--- config.mk ---
export PLATFORM = asap7
export DESIGN_NAME = adc_scan_ctrl
export DESIGN_NICKNAME = d
export VERILOG_FILES = /design/src/rtl/adc_scan_pkg.sv /design/src/rtl/adc_scan_filter.sv /design/src/rtl/adc_scan_ctrl.sv
export SDC_FILE = /design/constraint.sdc
export NUM_CORES = 1
export LEC_CHECK = 0
export BUFFER_PORTS_ARGS = -buffer_cell BUFx2_ASAP7_75t_R
export CAP_MARGIN = 40
export CORE_MARGIN = 2
export CORE_UTILIZATION = 56
export CORNER = TC
export DETAILED_ROUTE_END_ITERATION = 8
export HOLD_SLACK_MARGIN = 8.0
export PLACE_DENSITY = 0.91
export SLEW_MARGIN = 20
export SYNTH_ARGS = -nofsm -noshare
export SYNTH_HDL_FRONTEND = slang
export SYNTH_SLANG_ARGS = --single-unit
--- constraint.sdc ---
# times in ps, capacitances in fF
create_clock -name clock_clk -period 670 [get_ports clock_clk]
set_clock_uncertainty 20 [all_clocks]
set_input_delay 100.5 -clock clock_clk [delete_from_list [all_inputs] [get_ports clock_clk]]
set_output_delay 100.5 -clock clock_clk [all_outputs]
set_load 1 [all_outputs]
--- src/rtl/adc_scan_pkg.sv ---
// Shared types and widths for the dual-ADC scan sequencer.
package adc_scan_pkg;

  localparam int unsigned ADC_DATA_W = 12;
  localparam int unsigned ADC_CH_W   = 5;
  localparam int unsigned FILT_W     = 14;

  typedef enum logic [1:0] {
    StIdle,
    StCmd,
    StWait,
    StStore
  } scan_state_e;

endpackage

--- src/rtl/adc_scan_filter.sv ---
// Per-slot/port IIR smoother, y <- y + ((x<<2) - y)>>>2 in 12.2 fixed point.
// Only exists when ADC_SCAN_AVG_EN is defined.
`ifdef ADC_SCAN_AVG_EN
module adc_scan_filter
  import adc_scan_pkg::*;
(
  input  logic                  i_clk,
  input  logic                  i_rst,
  input  logic                  i_load,
  input  logic [ADC_DATA_W-1:0] i_x,
  output logic [ADC_DATA_W-1:0] o_y
);

  logic [FILT_W-1:0]        r_y;
  logic                     r_primed;
  logic signed [FILT_W+1:0] w_diff;
  logic [FILT_W-1:0]        w_step;

  assign w_diff = $signed({2'b00, i_x, 2'b00}) - $signed({2'b00, r_y});
  // The shifted difference always fits in FILT_W signed bits.
  assign w_step = FILT_W'(w_diff >>> 2);

  always_ff @(posedge i_clk or posedge i_rst) begin
    if (i_rst) begin
      r_y      <= '0;
      r_primed <= 1'b0;
    end else if (i_load) begin
      r_primed <= 1'b1;
      r_y      <= r_primed ? r_y + w_step : {i_x, 2'b00};
    end
  end

  assign o_y = r_y[FILT_W-1:2];

endmodule
`endif

--- src/rtl/adc_scan_ctrl.sv ---
// Round-robin scan sequencer driving both ADC command ports in lockstep.
// Define ADC_SCAN_AVG_EN to smooth stored samples through adc_scan_filter.
module adc_scan_ctrl
  import adc_scan_pkg::*;
#(
  parameter int unsigned N_SLOTS = 4,
  parameter int unsigned CH_BASE = 1,
  parameter int unsigned TIMEOUT = 255
) (
  input  logic                          clock_clk,
  input  logic                          reset_sink_reset,
  input  logic                          enable,
  output logic                          command_valid,
  output logic [ADC_CH_W-1:0]           command_channel,
  output logic                          command_startofpacket,
  output logic                          command_endofpacket,
  input  logic                          command_ready,
  output logic                          command_2_valid,
  output logic [ADC_CH_W-1:0]           command_2_channel,
  output logic                          command_2_startofpacket,
  output logic                          command_2_endofpacket,
  input  logic                          command_2_ready,
  input  logic                          response_valid,
  input  logic [ADC_CH_W-1:0]           response_channel,
  input  logic [ADC_DATA_W-1:0]         response_data,
  input  logic                          response_2_valid,
  input  logic [ADC_CH_W-1:0]           response_2_channel,
  input  logic [ADC_DATA_W-1:0]         response_2_data,
  output logic [ADC_DATA_W*N_SLOTS-1:0] samples_a,
  output logic [ADC_DATA_W*N_SLOTS-1:0] samples_b,
  output logic                          sample_strobe,
  output logic [3:0]                    sample_slot,
  output logic                          scan_done,
  output logic                          err_timeout,
  output logic                          err_mismatch
);

  localparam int unsigned CNT_W     = $clog2(TIMEOUT + 1);
  localparam logic [3:0]  LAST_SLOT = 4'(N_SLOTS - 1);

  scan_state_e           r_state;
  logic [3:0]            r_slot;
  logic [ADC_CH_W-1:0]   r_channel;
  logic                  r_valid_a, r_valid_b;
  logic                  r_got_a, r_got_b;
  logic [ADC_DATA_W-1:0] r_lat_a, r_lat_b;
  logic [CNT_W-1:0]      r_cnt;
  logic                  r_strobe, r_scan_done, r_err_to, r_err_mm;
  logic [3:0]            r_sample_slot;

  logic                  w_listen_a, w_listen_b, w_hit_a, w_hit_b, w_miss_a, w_miss_b;
  logic                  w_got_a, w_got_b, w_done_a, w_done_b;
  logic [3:0]            w_slot_nxt;
  logic [ADC_CH_W-1:0]   w_ch_nxt;

  // A port listens for its response as soon as its own command is accepted.
  assign w_listen_a = (r_state == StWait) || (r_state == StCmd && !r_valid_a);
  assign w_listen_b = (r_state == StWait) || (r_state == StCmd && !r_valid_b);
  assign w_hit_a    = w_listen_a && response_valid && (response_channel == r_channel);
  assign w_hit_b    = w_listen_b && response_2_valid && (response_2_channel == r_channel);
  assign w_miss_a   = w_listen_a && response_valid && (response_channel != r_channel);
  assign w_miss_b   = w_listen_b && response_2_valid && (response_2_channel != r_channel);
  assign w_got_a    = r_got_a | w_hit_a;
  assign w_got_b    = r_got_b | w_hit_b;
  assign w_done_a   = !r_valid_a || command_ready;
  assign w_done_b   = !r_valid_b || command_2_ready;
  assign w_slot_nxt = (r_slot == LAST_SLOT) ? 4'd0 : r_slot + 4'd1;
  assign w_ch_nxt   = ADC_CH_W'(CH_BASE) + {1'b0, w_slot_nxt};

  always_ff @(posedge clock_clk or posedge reset_sink_reset) begin
    if (reset_sink_reset) begin
      r_state       <= StIdle;
      r_slot        <= '0;
      r_channel     <= '0;
      r_valid_a     <= 1'b0;
      r_valid_b     <= 1'b0;
      r_got_a       <= 1'b0;
      r_got_b       <= 1'b0;
      r_lat_a       <= '0;
      r_lat_b       <= '0;
      r_cnt         <= '0;
      r_strobe      <= 1'b0;
      r_scan_done   <= 1'b0;
      r_err_to      <= 1'b0;
      r_err_mm      <= 1'b0;
      r_sample_slot <= '0;
    end else begin
      r_strobe    <= 1'b0;
      r_scan_done <= 1'b0;
      if (w_hit_a) begin
        r_got_a <= 1'b1;
        r_lat_a <= response_data;
      end
      if (w_hit_b) begin
        r_got_b <= 1'b1;
        r_lat_b <= response_2_data;
      end
      if (w_miss_a || w_miss_b) r_err_mm <= 1'b1;

      unique case (r_state)
        StIdle: begin
          if (enable) begin
            r_state   <= StCmd;
            r_slot    <= '0;
            r_channel <= ADC_CH_W'(CH_BASE);
            r_valid_a <= 1'b1;
            r_valid_b <= 1'b1;
            r_got_a   <= 1'b0;
            r_got_b   <= 1'b0;
          end
        end
        StCmd: begin
          if (command_ready)   r_valid_a <= 1'b0;
          if (command_2_ready) r_valid_b <= 1'b0;
          if (w_done_a && w_done_b) begin
            r_state <= StWait;
            r_cnt   <= '0;
          end
        end
        StWait: begin
          if (w_got_a && w_got_b) begin
            r_state <= StStore;
          end else if (r_cnt == CNT_W'(TIMEOUT)) begin
            r_state  <= StStore;
            r_err_to <= 1'b1;
          end else begin
            r_cnt <= r_cnt + CNT_W'(1);
          end
        end
        StStore: begin
          r_strobe      <= 1'b1;
          r_sample_slot <= r_slot;
          r_scan_done   <= (r_slot == LAST_SLOT);
          r_slot        <= w_slot_nxt;
          if (enable) begin
            r_state   <= StCmd;
            r_channel <= w_ch_nxt;
            r_valid_a <= 1'b1;
            r_valid_b <= 1'b1;
            r_got_a   <= 1'b0;
            r_got_b   <= 1'b0;
          end else begin
            r_state <= StIdle;
          end
        end
        default: r_state <= StIdle;
      endcase
    end
  end

`ifdef ADC_SCAN_AVG_EN
  for (genvar gi = 0; gi < N_SLOTS; gi++) begin : g_filt
    logic w_wr_a, w_wr_b;
    assign w_wr_a = (r_state == StStore) && (r_slot == 4'(gi)) && r_got_a;
    assign w_wr_b = (r_state == StStore) && (r_slot == 4'(gi)) && r_got_b;
    adc_scan_filter u_filt_a (
      .i_clk  (clock_clk),
      .i_rst  (reset_sink_reset),
      .i_load (w_wr_a),
      .i_x    (r_lat_a),
      .o_y    (samples_a[ADC_DATA_W*gi +: ADC_DATA_W])
    );
    adc_scan_filter u_filt_b (
      .i_clk  (clock_clk),
      .i_rst  (reset_sink_reset),
      .i_load (w_wr_b),
      .i_x    (r_lat_b),
      .o_y    (samples_b[ADC_DATA_W*gi +: ADC_DATA_W])
    );
  end
`else
  logic [ADC_DATA_W-1:0] r_samp_a [N_SLOTS];
  logic [ADC_DATA_W-1:0] r_samp_b [N_SLOTS];

  // A port that timed out keeps its previous sample.
  always_ff @(posedge clock_clk or posedge reset_sink_reset) begin
    if (reset_sink_reset) begin
      for (int i = 0; i < N_SLOTS; i++) begin
        r_samp_a[i] <= '0;
        r_samp_b[i] <= '0;
      end
    end else if (r_state == StStore) begin
      for (int i = 0; i < N_SLOTS; i++) begin
        if (r_slot == 4'(i)) begin
          if (r_got_a) r_samp_a[i] <= r_lat_a;
          if (r_got_b) r_samp_b[i] <= r_lat_b;
        end
      end
    end
  end

  for (genvar gi = 0; gi < N_SLOTS; gi++) begin : g_pack
    assign samples_a[ADC_DATA_W*gi +: ADC_DATA_W] = r_samp_a[gi];
    assign samples_b[ADC_DATA_W*gi +: ADC_DATA_W] = r_samp_b[gi];
  end
`endif

  assign command_valid           = r_valid_a;
  assign command_2_valid         = r_valid_b;
  assign command_channel         = r_channel;
  assign command_2_channel       = r_channel;
  assign command_startofpacket   = 1'b1;
  assign command_endofpacket     = 1'b1;
  assign command_2_startofpacket = 1'b1;
  assign command_2_endofpacket   = 1'b1;
  assign sample_strobe           = r_strobe;
  assign sample_slot             = r_sample_slot;
  assign scan_done               = r_scan_done;
  assign err_timeout             = r_err_to;
  assign err_mismatch            = r_err_mm;

endmodule

==> results of run 1 <==
[power breakdown]
part | internal (mW) | switching (mW)
Clock | 0.148 | 0.105
Combinational | 0.168 | 0.144
Sequential | 0.331 | 0.0848
[routing by layer]
layer / part of all wire / routed length, um / track usage
M2: 0.32 / 697 / 0.178
M3: 0.50 / 1090 / 0.173
M4: 0.13 / 292 / 0.0374
M5: 0.052 / 114 / 0.0266
M6: 0 / 0 / 0
M7: 0 / 0 / 0
[worst max path at each step]
stage / end / start / slack [ps]
detailed placement: r_cnt[3]$_DFFE_PP0P_ / response_channel[3] / 193
CTS: r_cnt[3]$_DFFE_PP0P_ / r_state[1]$_DFFE_PP0P_ / 224
floorplan: command_2_channel[0]$_DFFE_PP0P_ / reset_sink_reset / 140
global placement: r_cnt[2]$_DFFE_PP0P_ / response_channel[3] / 198
global route: samples_b[37]$_DFFE_PP0P_ / r_state[0]$_DFFE_PP0P_ / 202
finish: samples_b[36]$_DFFE_PP0P_ / r_state[0]$_DFFE_PP0P_ / 219
[cells in the final DEF (no fill, tap or decap), types with 3 or more instances in the layout]
cell type    count
NOR2x1           6
TIEHIx1        155
DFFASRHQNx1    151
OR3x1            8
BUFx2          158
AND2x2           8
AO32x1           5
AND4x1          10
OA211x2          3
OAI21x1          3
NAND2x2          3
INVx4            3
AO21x1          21
INVx1          135
BUFx10          21
XNOR2x2          4
AOI21x1          3
BUFx6f           3
AND3x1           5
OA21x2         128
AND5x1           5
NAND2x1        131
[logic make-up after synthesis]
family | after synthesis
AO/OA/AOI/OAI | 172
XOR/XNOR | 8
buffers and inverters | 205
flip-flops | 151
other | 1
AND/OR/NAND/NOR | 184
[critical path: stages (launching register included)]
cell and delay [ps]:
DFFASRHQNx1 89, NOR2x1 95, AND2x2 47, AND4x1 117, OA21x2 49
[sequential cells by signal (all words and copies together) (netlist names)]
signal	cells
command_2_channel	5
command_2_valid	1
command_valid	1
err_mismatch	1
err_timeout	1
r_cnt	8
r_got_a	1
r_got_b	1
r_lat_a	12
r_lat_b	12
r_slot	4
r_state	2
sample_slot	4
sample_strobe	1
samples_a	48
samples_b	48
scan_done	1
[per-stage QoR]
stage          area (um2)  utilization  hold WS, ps  power [mW]  std cells
4_1_cts               126        0.702         17.8       0.984       1093
3_5_place_dp          120        0.671         36.2       0.733       1061
5_1_grt               126        0.703         11.6        1.01       1095
3_3_place_gp          120        0.671         35.8       0.726       1061
6_report              126        0.703         8.72       0.980       1095
2_1_floorplan         111            -         33.6       0.656        875
[area by class of cell]
| type | count | share of cell area |
|---|---|---|
| tie cells | 155 | 0.0538 |
| flip-flops and latches | 151 | 0.454 |
| clock inverters | 7 | 0.00671 |
| repair buffers | 159 | 0.0936 |
| multi-input cells | 364 | 0.285 |
| clock buffers | 25 | 0.0373 |
| inverters | 136 | 0.0475 |
| well taps | 98 | 0.0227 |
==> load_flow_metrics.sql, run 1 <==
INSERT INTO impl_metrics (metric_group, metric, value, unit) VALUES
('yosys', 'synth_xor_xnor_area_share', '0.0126', ''),
('yosys', 'post_synth_most_frequent_cells', 'DFFASRHQNx1 (151), INVx1 (136), NAND2x1 (131)', ''),
('yosys', 'netlist.top_cell.by_area', 'DFFASRHQNx1', ''),
('yosys', 'post_synth_and_or_nand_nor_area_fraction', '0.161', ''),
('routing', 'dr.pass1.iters', '4', ''),
('placement', 'detailedPlacementHpwl', '1660', 'um'),
('power_and_ir_drop', 'cellPowerDensity', '7770', 'nW/um2'),
('final_layout', 'multiInputGateArea', '35.9', 'um2'),
('yosys', 'post_synth_instance_area', '104', 'um2'),
('yosys', 'seq_area_frac_synth', '0.549', ''),
('placement', 'port_buffers', '156', ''),
('clocking', 'post-cts-setup-buffers', '0', ''),
('floorplanning', 'core-area', '179', 'um2'),
('clocking', 'h-tree-depth', '4', ''),
('setup_path', 'start_kind', 'register', ''),
('timing', 'worst_slew_pin_slew', '284', 'ps'),
('setup_path', 'crit_path_end_kind', 'register', ''),
('run', 'max_cap_violations', '0', ''),
('global_routing', 'grt_overflow_total', '0', ''),
('yosys', 'synth_compound_area_frac', '0.171', ''),
('final_layout', 'filler_cells_inserted', '890', ''),
('timing', 'min_period', '451', 'ps'),
('power_and_ir_drop', 'vdd.ir_drop.worst', '2.49', 'mV'),
('clocking', 'cts.reportedPaths.clkPinSlew', '16', 'ps'),
('yosys', 'yosys.cell_count.top_type', 'DFFASRHQNx1', ''),
('floorplanning', 'placement_rows', '49', ''),
('final_layout', 'finish.net_count', '1025', ''),
('min_path', 'hp-class', 'in -> async', ''),
('timing', 'slew_viol_final', '0', ''),
('setup_path', 'worstPathRequired', '715', 'ps'),
('clocking', 'cts_repair_resize_count', '0', ''),
('routing', 'post_drt_wl_per_cell', '2.01', 'um'),
('setup_path', 'worst-r2r-setup-slack', '219', 'ps'),
('routing', 'route.detailed.vias_per_inst', '6.41', ''),
('yosys', 'cell_count_after_synthesis', '721', ''),
('yosys', 'commonest_register_cell_after_synthesis', 'DFFASRHQNx1', ''),
('yosys', 'synth_seq_cells', '151', ''),
('timing', 'post-route-worst-setup-slack', '219', 'ps'),
('floorplanning', 'die_x', '17.6', 'um'),
('yosys', 'synth-async-reset-ratio', '1.00', ''),
('clocking', 'cts_num_sinks', '151', ''),
('setup_path', 'timing.rr.start', 'r_state[0]$_DFFE_PP0P_', ''),
('yosys', 'post_synth_fa_ha_maj_area_fraction', '0', ''),
('yosys', 'synth_warnings', '1', ''),
('timing', 'setup_viol_count_final', '0', ''),
('routing', 'route.final.wire_length', '2200', 'um'),
('setup_path', 'worst_path_fanout_max', '24', ''),
('timing', 'timing.fmax', '2.21', 'GHz'),
('final_layout', 'drive_gt1_frac', '0.350', ''),
('floorplanning', 'die-height', '17.6', 'um'),
('final_layout', 'antennaDiodeCount', '0', ''),
('setup_path', 'worstRegToRegCells', '4', ''),
('final_layout', 'area.sequential', '57.2', 'um2'),
('yosys', 'netlist-cell-type-count', '35', ''),
('floorplanning', 'floorplan.initialDensity', '0.581', ''),
('clocking', 'numCtsBuffers', '17', ''),
('power_and_ir_drop', 'total_leakage_power', '96.5', 'nW'),
('status', 'run_status', 'completed', ''),
('timing', 'hold_viol_final', '0', ''),
('clocking', 'cts.hold.buffers_added', '0', ''),
('clocking', 'cts_buffer_depth', '2', ''),
('routing', 'drtIter0Drc', '204', ''),
('global_routing', 'grt_pass1_wl', '3330', 'um'),
('timing', 'rsz0062_at_grt', 'no', ''),
('final_layout', 'area_growth_syn_to_layout', '21.0', '%'),
('yosys', 'post-synth-top-area-fraction', '0.549', ''),
('global_routing', 'pin_count_of_the_biggest_net_entering_global_routing', '89', ''),
('timing', 'layout_worst_path_cycle_share', '0.674', ''),
('global_routing', 'grtUsageTotal', '0.0847', ''),
('placement', 'post-place-ws', '193', 'ps'),
('yosys', 'syn-mean-instance-area', '0.145', 'um2');
Power figures use the tool's default switching activity.
==> run 2, diff against run 1 <==
clock period = 417 ps   (was 670 ps; I/O delays follow)
==> load_flow_metrics.sql, run 2 (synthesized netlist as in run 1, its figures left out) <==
INSERT INTO impl_metrics (metric_group, metric, value, unit) VALUES
('final_layout', 'final_cell_mix', 'BUFx2 (217), TIEHIx1 (155), DFFASRHQNx1 (151), INVx1 (135), NAND2x1 (131)', ''),
('final_layout', 'drive_gt1_frac', '0.393', ''),
('run', 'max_cap_violations', '0', ''),
('clocking', 'h-tree-depth', '4', ''),
('routing', 'post_drt_wl_per_cell', '1.93', 'um'),
('clocking', 'cts_repair_resize_count', '0', ''),
('global_routing', 'grt_pass1_wl', '3410', 'um'),
('global_routing', 'grtUsageTotal', '0.0867', ''),
('status', 'run_status', 'completed', ''),
('routing', 'route.detailed.vias_per_inst', '6.42', ''),
('placement', 'post-place-ws', '67.5', 'ps'),
('placement', 'gp_routability_congestion', '0.566', ''),
('setup_path', 'worst_setup_path_endpoint', 'r_cnt[3]$_DFFE_PP0P_', ''),
('setup_path', 'worst_path_fanout_max', '5', ''),
('power_and_ir_drop', 'total_leakage_power', '102', 'nW'),
('power_and_ir_drop', 'total_power', '1.57', 'mW'),
('final_layout', 'layout.cells.most_common', 'BUFx2', ''),
('routing', 'drt_drc_violations_left', '0', ''),
('routing', 'dr.pass1.iters', '4', ''),
('clocking', 'numCtsBuffers', '17', ''),
('timing', 'rsz0062_at_grt', 'no', ''),
('timing', 'worst_slew_pin_slew', '223', 'ps'),
('setup_path', 'path_class', 'reg -> reg', ''),
('power_and_ir_drop', 'cellPowerDensity', '12000', 'nW/um2'),
('placement', 'postPlaceCellArea', '122', 'um2'),
('floorplanning', 'die_x', '17.6', 'um'),
('setup_path', 'crit_path_end_kind', 'register', ''),
('placement', 'port_buffers', '156', ''),
('floorplanning', 'dieArea', '311', 'um2'),
('routing', 'drtIter0Drc', '182', ''),
('global_routing', 'grt_pass1_vias', '6651', ''),
('routing', 'route.final.wire_length', '2250', 'um'),
('timing', 'hold_viol_final', '0', ''),
('timing', 'worst_slew_margin_relative_to_its_limit', '0.304', ''),
('final_layout', 'fin_area', '131', 'um2'),
('clocking', 'clockRootBuffer', 'BUFx4', ''),
('final_layout', 'area_growth_syn_to_layout', '25.8', '%'),
('setup_path', 'critPathArrivalTime', '399', 'ps'),
('timing', 'timing.fmax', '2.82', 'GHz'),
('setup_path', 'start_kind', 'register', ''),
('final_layout', 'finish.net_count', '1095', ''),
('global_routing', 'grt_overflow_total', '0', ''),
('floorplanning', 'die-height', '17.6', 'um'),
('clocking', 'cts_num_sinks', '151', ''),
('clocking', 'worstSkewPairLatency', '85', 'ps'),
('floorplanning', 'boundaryPins', '161', ''),
('floorplanning', 'floorplan.initialDensity', '0.581', ''),
('floorplanning', 'core-area', '179', 'um2'),
('clocking', 'tritoncts_clock_tree', 'built', ''),
('placement', 'detailedPlacementHpwl', '1650', 'um'),
('floorplanning', 'placement_rows', '49', ''),
('final_layout', 'antennaDiodeCount', '0', ''),
('min_path', 'hp-class', 'in -> async', ''),
('timing', 'min_period', '355', 'ps'),
('setup_path', 'setup.worst_path.start', 'r_cnt[0]$_DFFE_PP0P_', ''),
('routing', 'route.vias.total', '7483', ''),
('timing', 'layout_worst_path_cycle_share', '0.852', ''),
('timing', 'slew_viol_final', '0', ''),
('setup_path', 'worstPathRequired', '461', 'ps'),
('power_and_ir_drop', 'vdd.ir_drop.worst', '4.24', 'mV'),
('timing', 'setup_viol_count_final', '0', ''),
('global_routing', 'pin_count_of_the_biggest_net_entering_global_routing', '73', ''),
('routing', 'route.antenna.remaining_nets', '0', ''),
('timing', 'fin_tns_setup', '0', 'ps'),
('timing', 'post-route-worst-setup-slack', '61.8', 'ps'),
('setup_path', 'timing.rr.start', 'r_cnt[0]$_DFFE_PP0P_', ''),
('setup_path', 'worstRegToRegCells', '7', ''),
('setup_path', 'worst-r2r-setup-slack', '62', 'ps'),
('setup_path', 'rr_endpoint', 'r_cnt[3]$_DFFE_PP0P_', ''),
('clocking', 'cts.reportedPaths.clkPinSlew', '15', 'ps'),
('clocking', 'cts_buffer_depth', '2', ''),
('final_layout', 'filler_cells_inserted', '840', '');
[run 2: cell count changes in the layout (fill, tap and decap cells not counted), sizes merged]
| cell | previous run | this run |
|---|---|---|
| BUF | 184 | 253 |
| INV | 142 | 143 |
[run 2: what timing repair did]
action | in CTS | in global routing
hold buffers | 57 | 1
setup buffers | 0 | 0
endpoints found under the hold margin | 101 | 1
[run 2: worst min-delay path by stage]
stage | from | end | slack, ps | depth (start not counted)
after floorplan | err_timeout$_DFFE_PP0P_ | err_timeout$_DFFE_PP0P_ | 34 | 1
after global placement | err_timeout$_DFFE_PP0P_ | err_timeout$_DFFE_PP0P_ | 39 | 1
after detailed placement | err_timeout$_DFFE_PP0P_ | err_timeout$_DFFE_PP0P_ | 38 | 1
after CTS | enable | command_2_channel[0]$_DFFE_PP0P_ | 9 | 4
after global routing | response_2_data[2] | r_lat_b[2]$_DFFE_PP0P_ | 10 | 4
final | reset_sink_reset | samples_b[16]$_DFFE_PP0P_ | 10 | 4
[run 2: critical path, stage by stage, from the launching register on]
cell         delay, ps
DFFASRHQNx1         74
OR4x1               57
OR3x1               45
OR3x2               48
NAND2x2             19
AND2x4              24
AO21x2              18
AO32x2              29
[run 2: report_power, final]
| part | total, mW | switching (mW) | internal [mW] |
|---|---|---|---|
| registers | 0.664 | 0.132 | 0.532 |
| logic | 0.518 | 0.239 | 0.279 |
| clock network | 0.392 | 0.168 | 0.223 |
[run 2: through the flow]
step	hold slack, ps	util	std cells
detailed placement	37.5	0.678	1075
finish	9.76	0.731	1165
CTS	9.33	0.731	1164
floorplan	33.6	-	875
global placement	39.4	0.678	1075
global route	10.5	0.731	1165
[run 2: cell type report]
type	count	area (um2)	share of cell area
flip-flops and latches	151	57.2	0.436
multi-input cells	364	35.9	0.274
repair buffers	229	17.1	0.130
tie cells	155	6.78	0.0517
inverters	136	5.99	0.0457
clock buffers	24	4.40	0.0336
well taps	98	2.86	0.0218
clock inverters	8	0.919	0.00700
[run 2: routing by layer]
metal  share of wire  global-route usage  wire length [um]  up-vias
M1                 -                   -                 -     2729
M2              0.32               0.184               731     4053
M3              0.49               0.178              1110      589
M4              0.13              0.0394               301      112
M5             0.046              0.0239               104        0
M6                 0                   0                 0        0
M7                 0                   0                 0        -
==> run 3, diff against run 2 <==
CORE_ASPECT_RATIO = 0.5   (was not set)
==> load_flow_metrics.sql, run 3 (synthesized netlist as in run 1, its figures left out) <==
INSERT INTO impl_metrics (metric_group, metric, value, unit) VALUES
('setup_path', 'path_cells', 'OR4x1 -> OR3x1 -> OR3x2 -> NAND2x2 -> AND2x4 -> AO21x2 -> AO32x2', ''),
('final_layout', 'instances_no_fill', '1137', ''),
('setup_path', 'worstPathRequired', '460', 'ps'),
('setup_path', 'path_buf_inv', '0', ''),
('timing', 'worst_slew_margin_relative_to_its_limit', '0.385', ''),
('min_path', 'min_delay_path_depth', '4', ''),
('min_path', 'hp-start', 'enable', ''),
('global_routing', 'grt_pass1_vias', '7031', ''),
('final_layout', 'multiInputGateArea', '35.9', 'um2'),
('placement', 'placed_cells_incl_taps', '1048', ''),
('routing', 'post_drt_wl_per_cell', '2.02', 'um'),
('timing', 'slew_viol_final', '0', ''),
('setup_path', 'critPathSlowestCell', 'DFFASRHQNx1', ''),
('routing', 'route.vias.total', '7526', ''),
('clocking', 'cts_buffer_depth', '2', ''),
('timing', 'fin_tns_setup', '0', 'ps'),
('clocking', 'h-tree-depth', '4', ''),
('timing', 'hold_viol_final', '0', ''),
('global_routing', 'pin_count_of_the_biggest_net_entering_global_routing', '70', ''),
('floorplanning', 'die_x', '23.3', 'um'),
('clocking', 'cts.reportedPaths.clkPinSlew', '16', 'ps'),
('clocking', 'worstSkewPairLatency', '83', 'ps'),
('final_layout', 'antennaDiodeCount', '0', ''),
('setup_path', 'delay_heaviest_family_cp', 'simple AND/OR/NAND/NOR gates', ''),
('min_path', 'hp-class', 'in -> reg', ''),
('clocking', 'cts_repair_resize_count', '0', ''),
('floorplanning', 'floorplan.initialDensity', '0.574', ''),
('clocking', 'cts_num_sinks', '151', ''),
('power_and_ir_drop', 'cellPowerDensity', '12200', 'nW/um2'),
('timing', 'timing.fmax', '2.77', 'GHz'),
('min_path', 'hold-path-endpoint', 'command_2_channel[0]$_DFFE_PP0P_', ''),
('global_routing', 'grt_pass1_wl', '3600', 'um'),
('routing', 'route.final.wire_length', '2290', 'um'),
('clocking', 'clockRootBuffer', 'BUFx4', ''),
('routing', 'route.antenna.remaining_nets', '0', ''),
('timing', 'rsz0062_at_grt', 'no', ''),
('setup_path', 'timing.rr.start', 'r_cnt[0]$_DFFE_PP0P_', ''),
('setup_path', 'worstRegToRegCells', '7', ''),
('power_and_ir_drop', 'vdd.ir_drop.worst', '3.88', 'mV'),
('global_routing', 'grtUsageTotal', '0.0880', ''),
('run', 'max_cap_violations', '0', ''),
('final_layout', 'drive_gt1_frac', '0.393', ''),
('final_layout', 'layout.cells.most_common', 'BUFx2', ''),
('routing', 'route.detailed.vias_per_inst', '6.62', ''),
('final_layout', 'finish.net_count', '1095', ''),
('final_layout', 'area.sequential', '57.2', 'um2'),
('placement', 'gp_routability_congestion', '0.584', ''),
('timing', 'min_period', '360', 'ps'),
('power_and_ir_drop', 'total_leakage_power', '102', 'nW'),
('timing', 'worst_slew_pin_slew', '197', 'ps'),
('setup_path', 'critPathArrivalTime', '403', 'ps'),
('floorplanning', 'placement_rows', '35', ''),
('clocking', 'post-cts-setup-buffers', '0', ''),
('floorplanning', 'dieArea', '318', 'um2'),
('setup_path', 'crit_path_max_incr_delay', '73', 'ps'),
('global_routing', 'grt_overflow_total', '0', ''),
('timing', 'layout_worst_path_cycle_share', '0.864', ''),
('setup_path', 'start_kind', 'register', ''),
('setup_path', 'worst-r2r-setup-slack', '57', 'ps'),
('final_layout', 'final_cell_mix', 'BUFx2 (215), TIEHIx1 (155), DFFASRHQNx1 (151), INVx1 (135), NAND2x1 (131)', ''),
('routing', 'dr.pass1.iters', '4', ''),
('routing', 'drtIter0Drc', '236', ''),
('floorplanning', 'boundaryPins', '161', ''),
('setup_path', 'path_class', 'reg -> reg', ''),
('floorplanning', 'die-height', '13.6', 'um'),
('setup_path', 'rr_endpoint', 'r_cnt[2]$_DFFE_PP0P_', ''),
('timing', 'setup_viol_count_final', '0', ''),
('clocking', 'tritoncts_clock_tree', 'built', ''),
('final_layout', 'area_growth_syn_to_layout', '24.8', '%'),
('floorplanning', 'core-area', '182', 'um2'),
('placement', 'detailedPlacementHpwl', '1700', 'um'),
('setup_path', 'worst_path_fanout_max', '5', ''),
('status', 'run_status', 'completed', ''),
('final_layout', 'filler_cells_inserted', '808', ''),
('clocking', 'numCtsBuffers', '17', ''),
('placement', 'port_buffers', '156', ''),
('routing', 'drt_drc_violations_left', '0', ''),
('setup_path', 'crit_path_end_kind', 'register', '');
[run 3: cell count changes in the layout (fill, tap and decap cells not counted)]
cell / before / now
BUFx3: 12 / 15
BUFx2: 217 / 215
BUFx6f: 3 / 1
BUFx8: 0 / 1
CKINVDCx5p33: 1 / 0
INVx6: 0 / 1
[run 3: cell type report]
cell class / count / area share
tie: 155 / 0.0521
clock inverter: 8 / 0.00549
multi-input combinational: 364 / 0.276
timing repair buffer: 229 / 0.131
sequential: 151 / 0.440
clock buffer: 24 / 0.0346
inverter: 136 / 0.0460
tap: 70 / 0.0157
[run 3: through the flow]
step,instance area [um2],hold WS (ps),power (mW),setup slack [ps],utilization
2_1_floorplan,111,33.6,1.05,85.0,-
3_5_place_dp,121,39.1,1.18,66.1,0.665
4_1_cts,130,9.89,1.59,61.7,0.716
6_report,130,12.3,1.58,56.5,0.716
3_3_place_gp,121,38.9,1.17,77.6,0.665
5_1_grt,130,8.91,1.64,55.1,0.716
[run 3: how the worst max path moves through the flow]
stage | to | slack, ps | cells past startpoint | from
6_report | r_cnt[2]$_DFFE_PP0P_ | 57 | 7 | r_cnt[0]$_DFFE_PP0P_
5_1_grt | r_cnt[2]$_DFFE_PP0P_ | 55 | 7 | r_cnt[0]$_DFFE_PP0P_
4_1_cts | r_cnt[2]$_DFFE_PP0P_ | 62 | 7 | r_cnt[0]$_DFFE_PP0P_
3_5_place_dp | r_cnt[3]$_DFFE_PP0P_ | 66 | 7 | r_cnt[0]$_DFFE_PP0P_
3_3_place_gp | r_cnt[3]$_DFFE_PP0P_ | 78 | 7 | r_cnt[0]$_DFFE_PP0P_
2_1_floorplan | r_cnt[2]$_DFFE_PP0P_ | 85 | 7 | r_cnt[0]$_DFFE_PP0P_
[run 3: worst reg2reg max path, stage by stage (launching register included)]
cell and delay (ps):
DFFASRHQNx1 73, OR4x1 56, OR3x1 47, OR3x2 49, NAND2x2 20, AND2x4 25
AO21x2 20, AO32x2 29
[run 3: power by group]
group | total (mW) | internal (mW) | switching [mW]
sequential | 0.663 | 0.532 | 0.131
combinational | 0.520 | 0.280 | 0.240
clock | 0.399 | 0.229 | 0.170
[run 3: timing repair]
action / 4_1_cts / 5_1_grt
hold buffers: 57 / 0
endpoints found under the hold margin: 99 / 0
setup endpoints to repair: 0 / 0
[run 3: routing by layer]
| layer | GRT usage | vias to the layer above | wire length, um |
|---|---|---|---|
| M1 | - | 2728 | - |
| M2 | 0.179 | 4060 | 704 |
| M3 | 0.194 | 604 | 1220 |
| M4 | 0.0267 | 134 | 262 |
| M5 | 0.0274 | 0 | 107 |
| M6 | 0 | 0 | 0 |
| M7 | 0 | - | 0 |
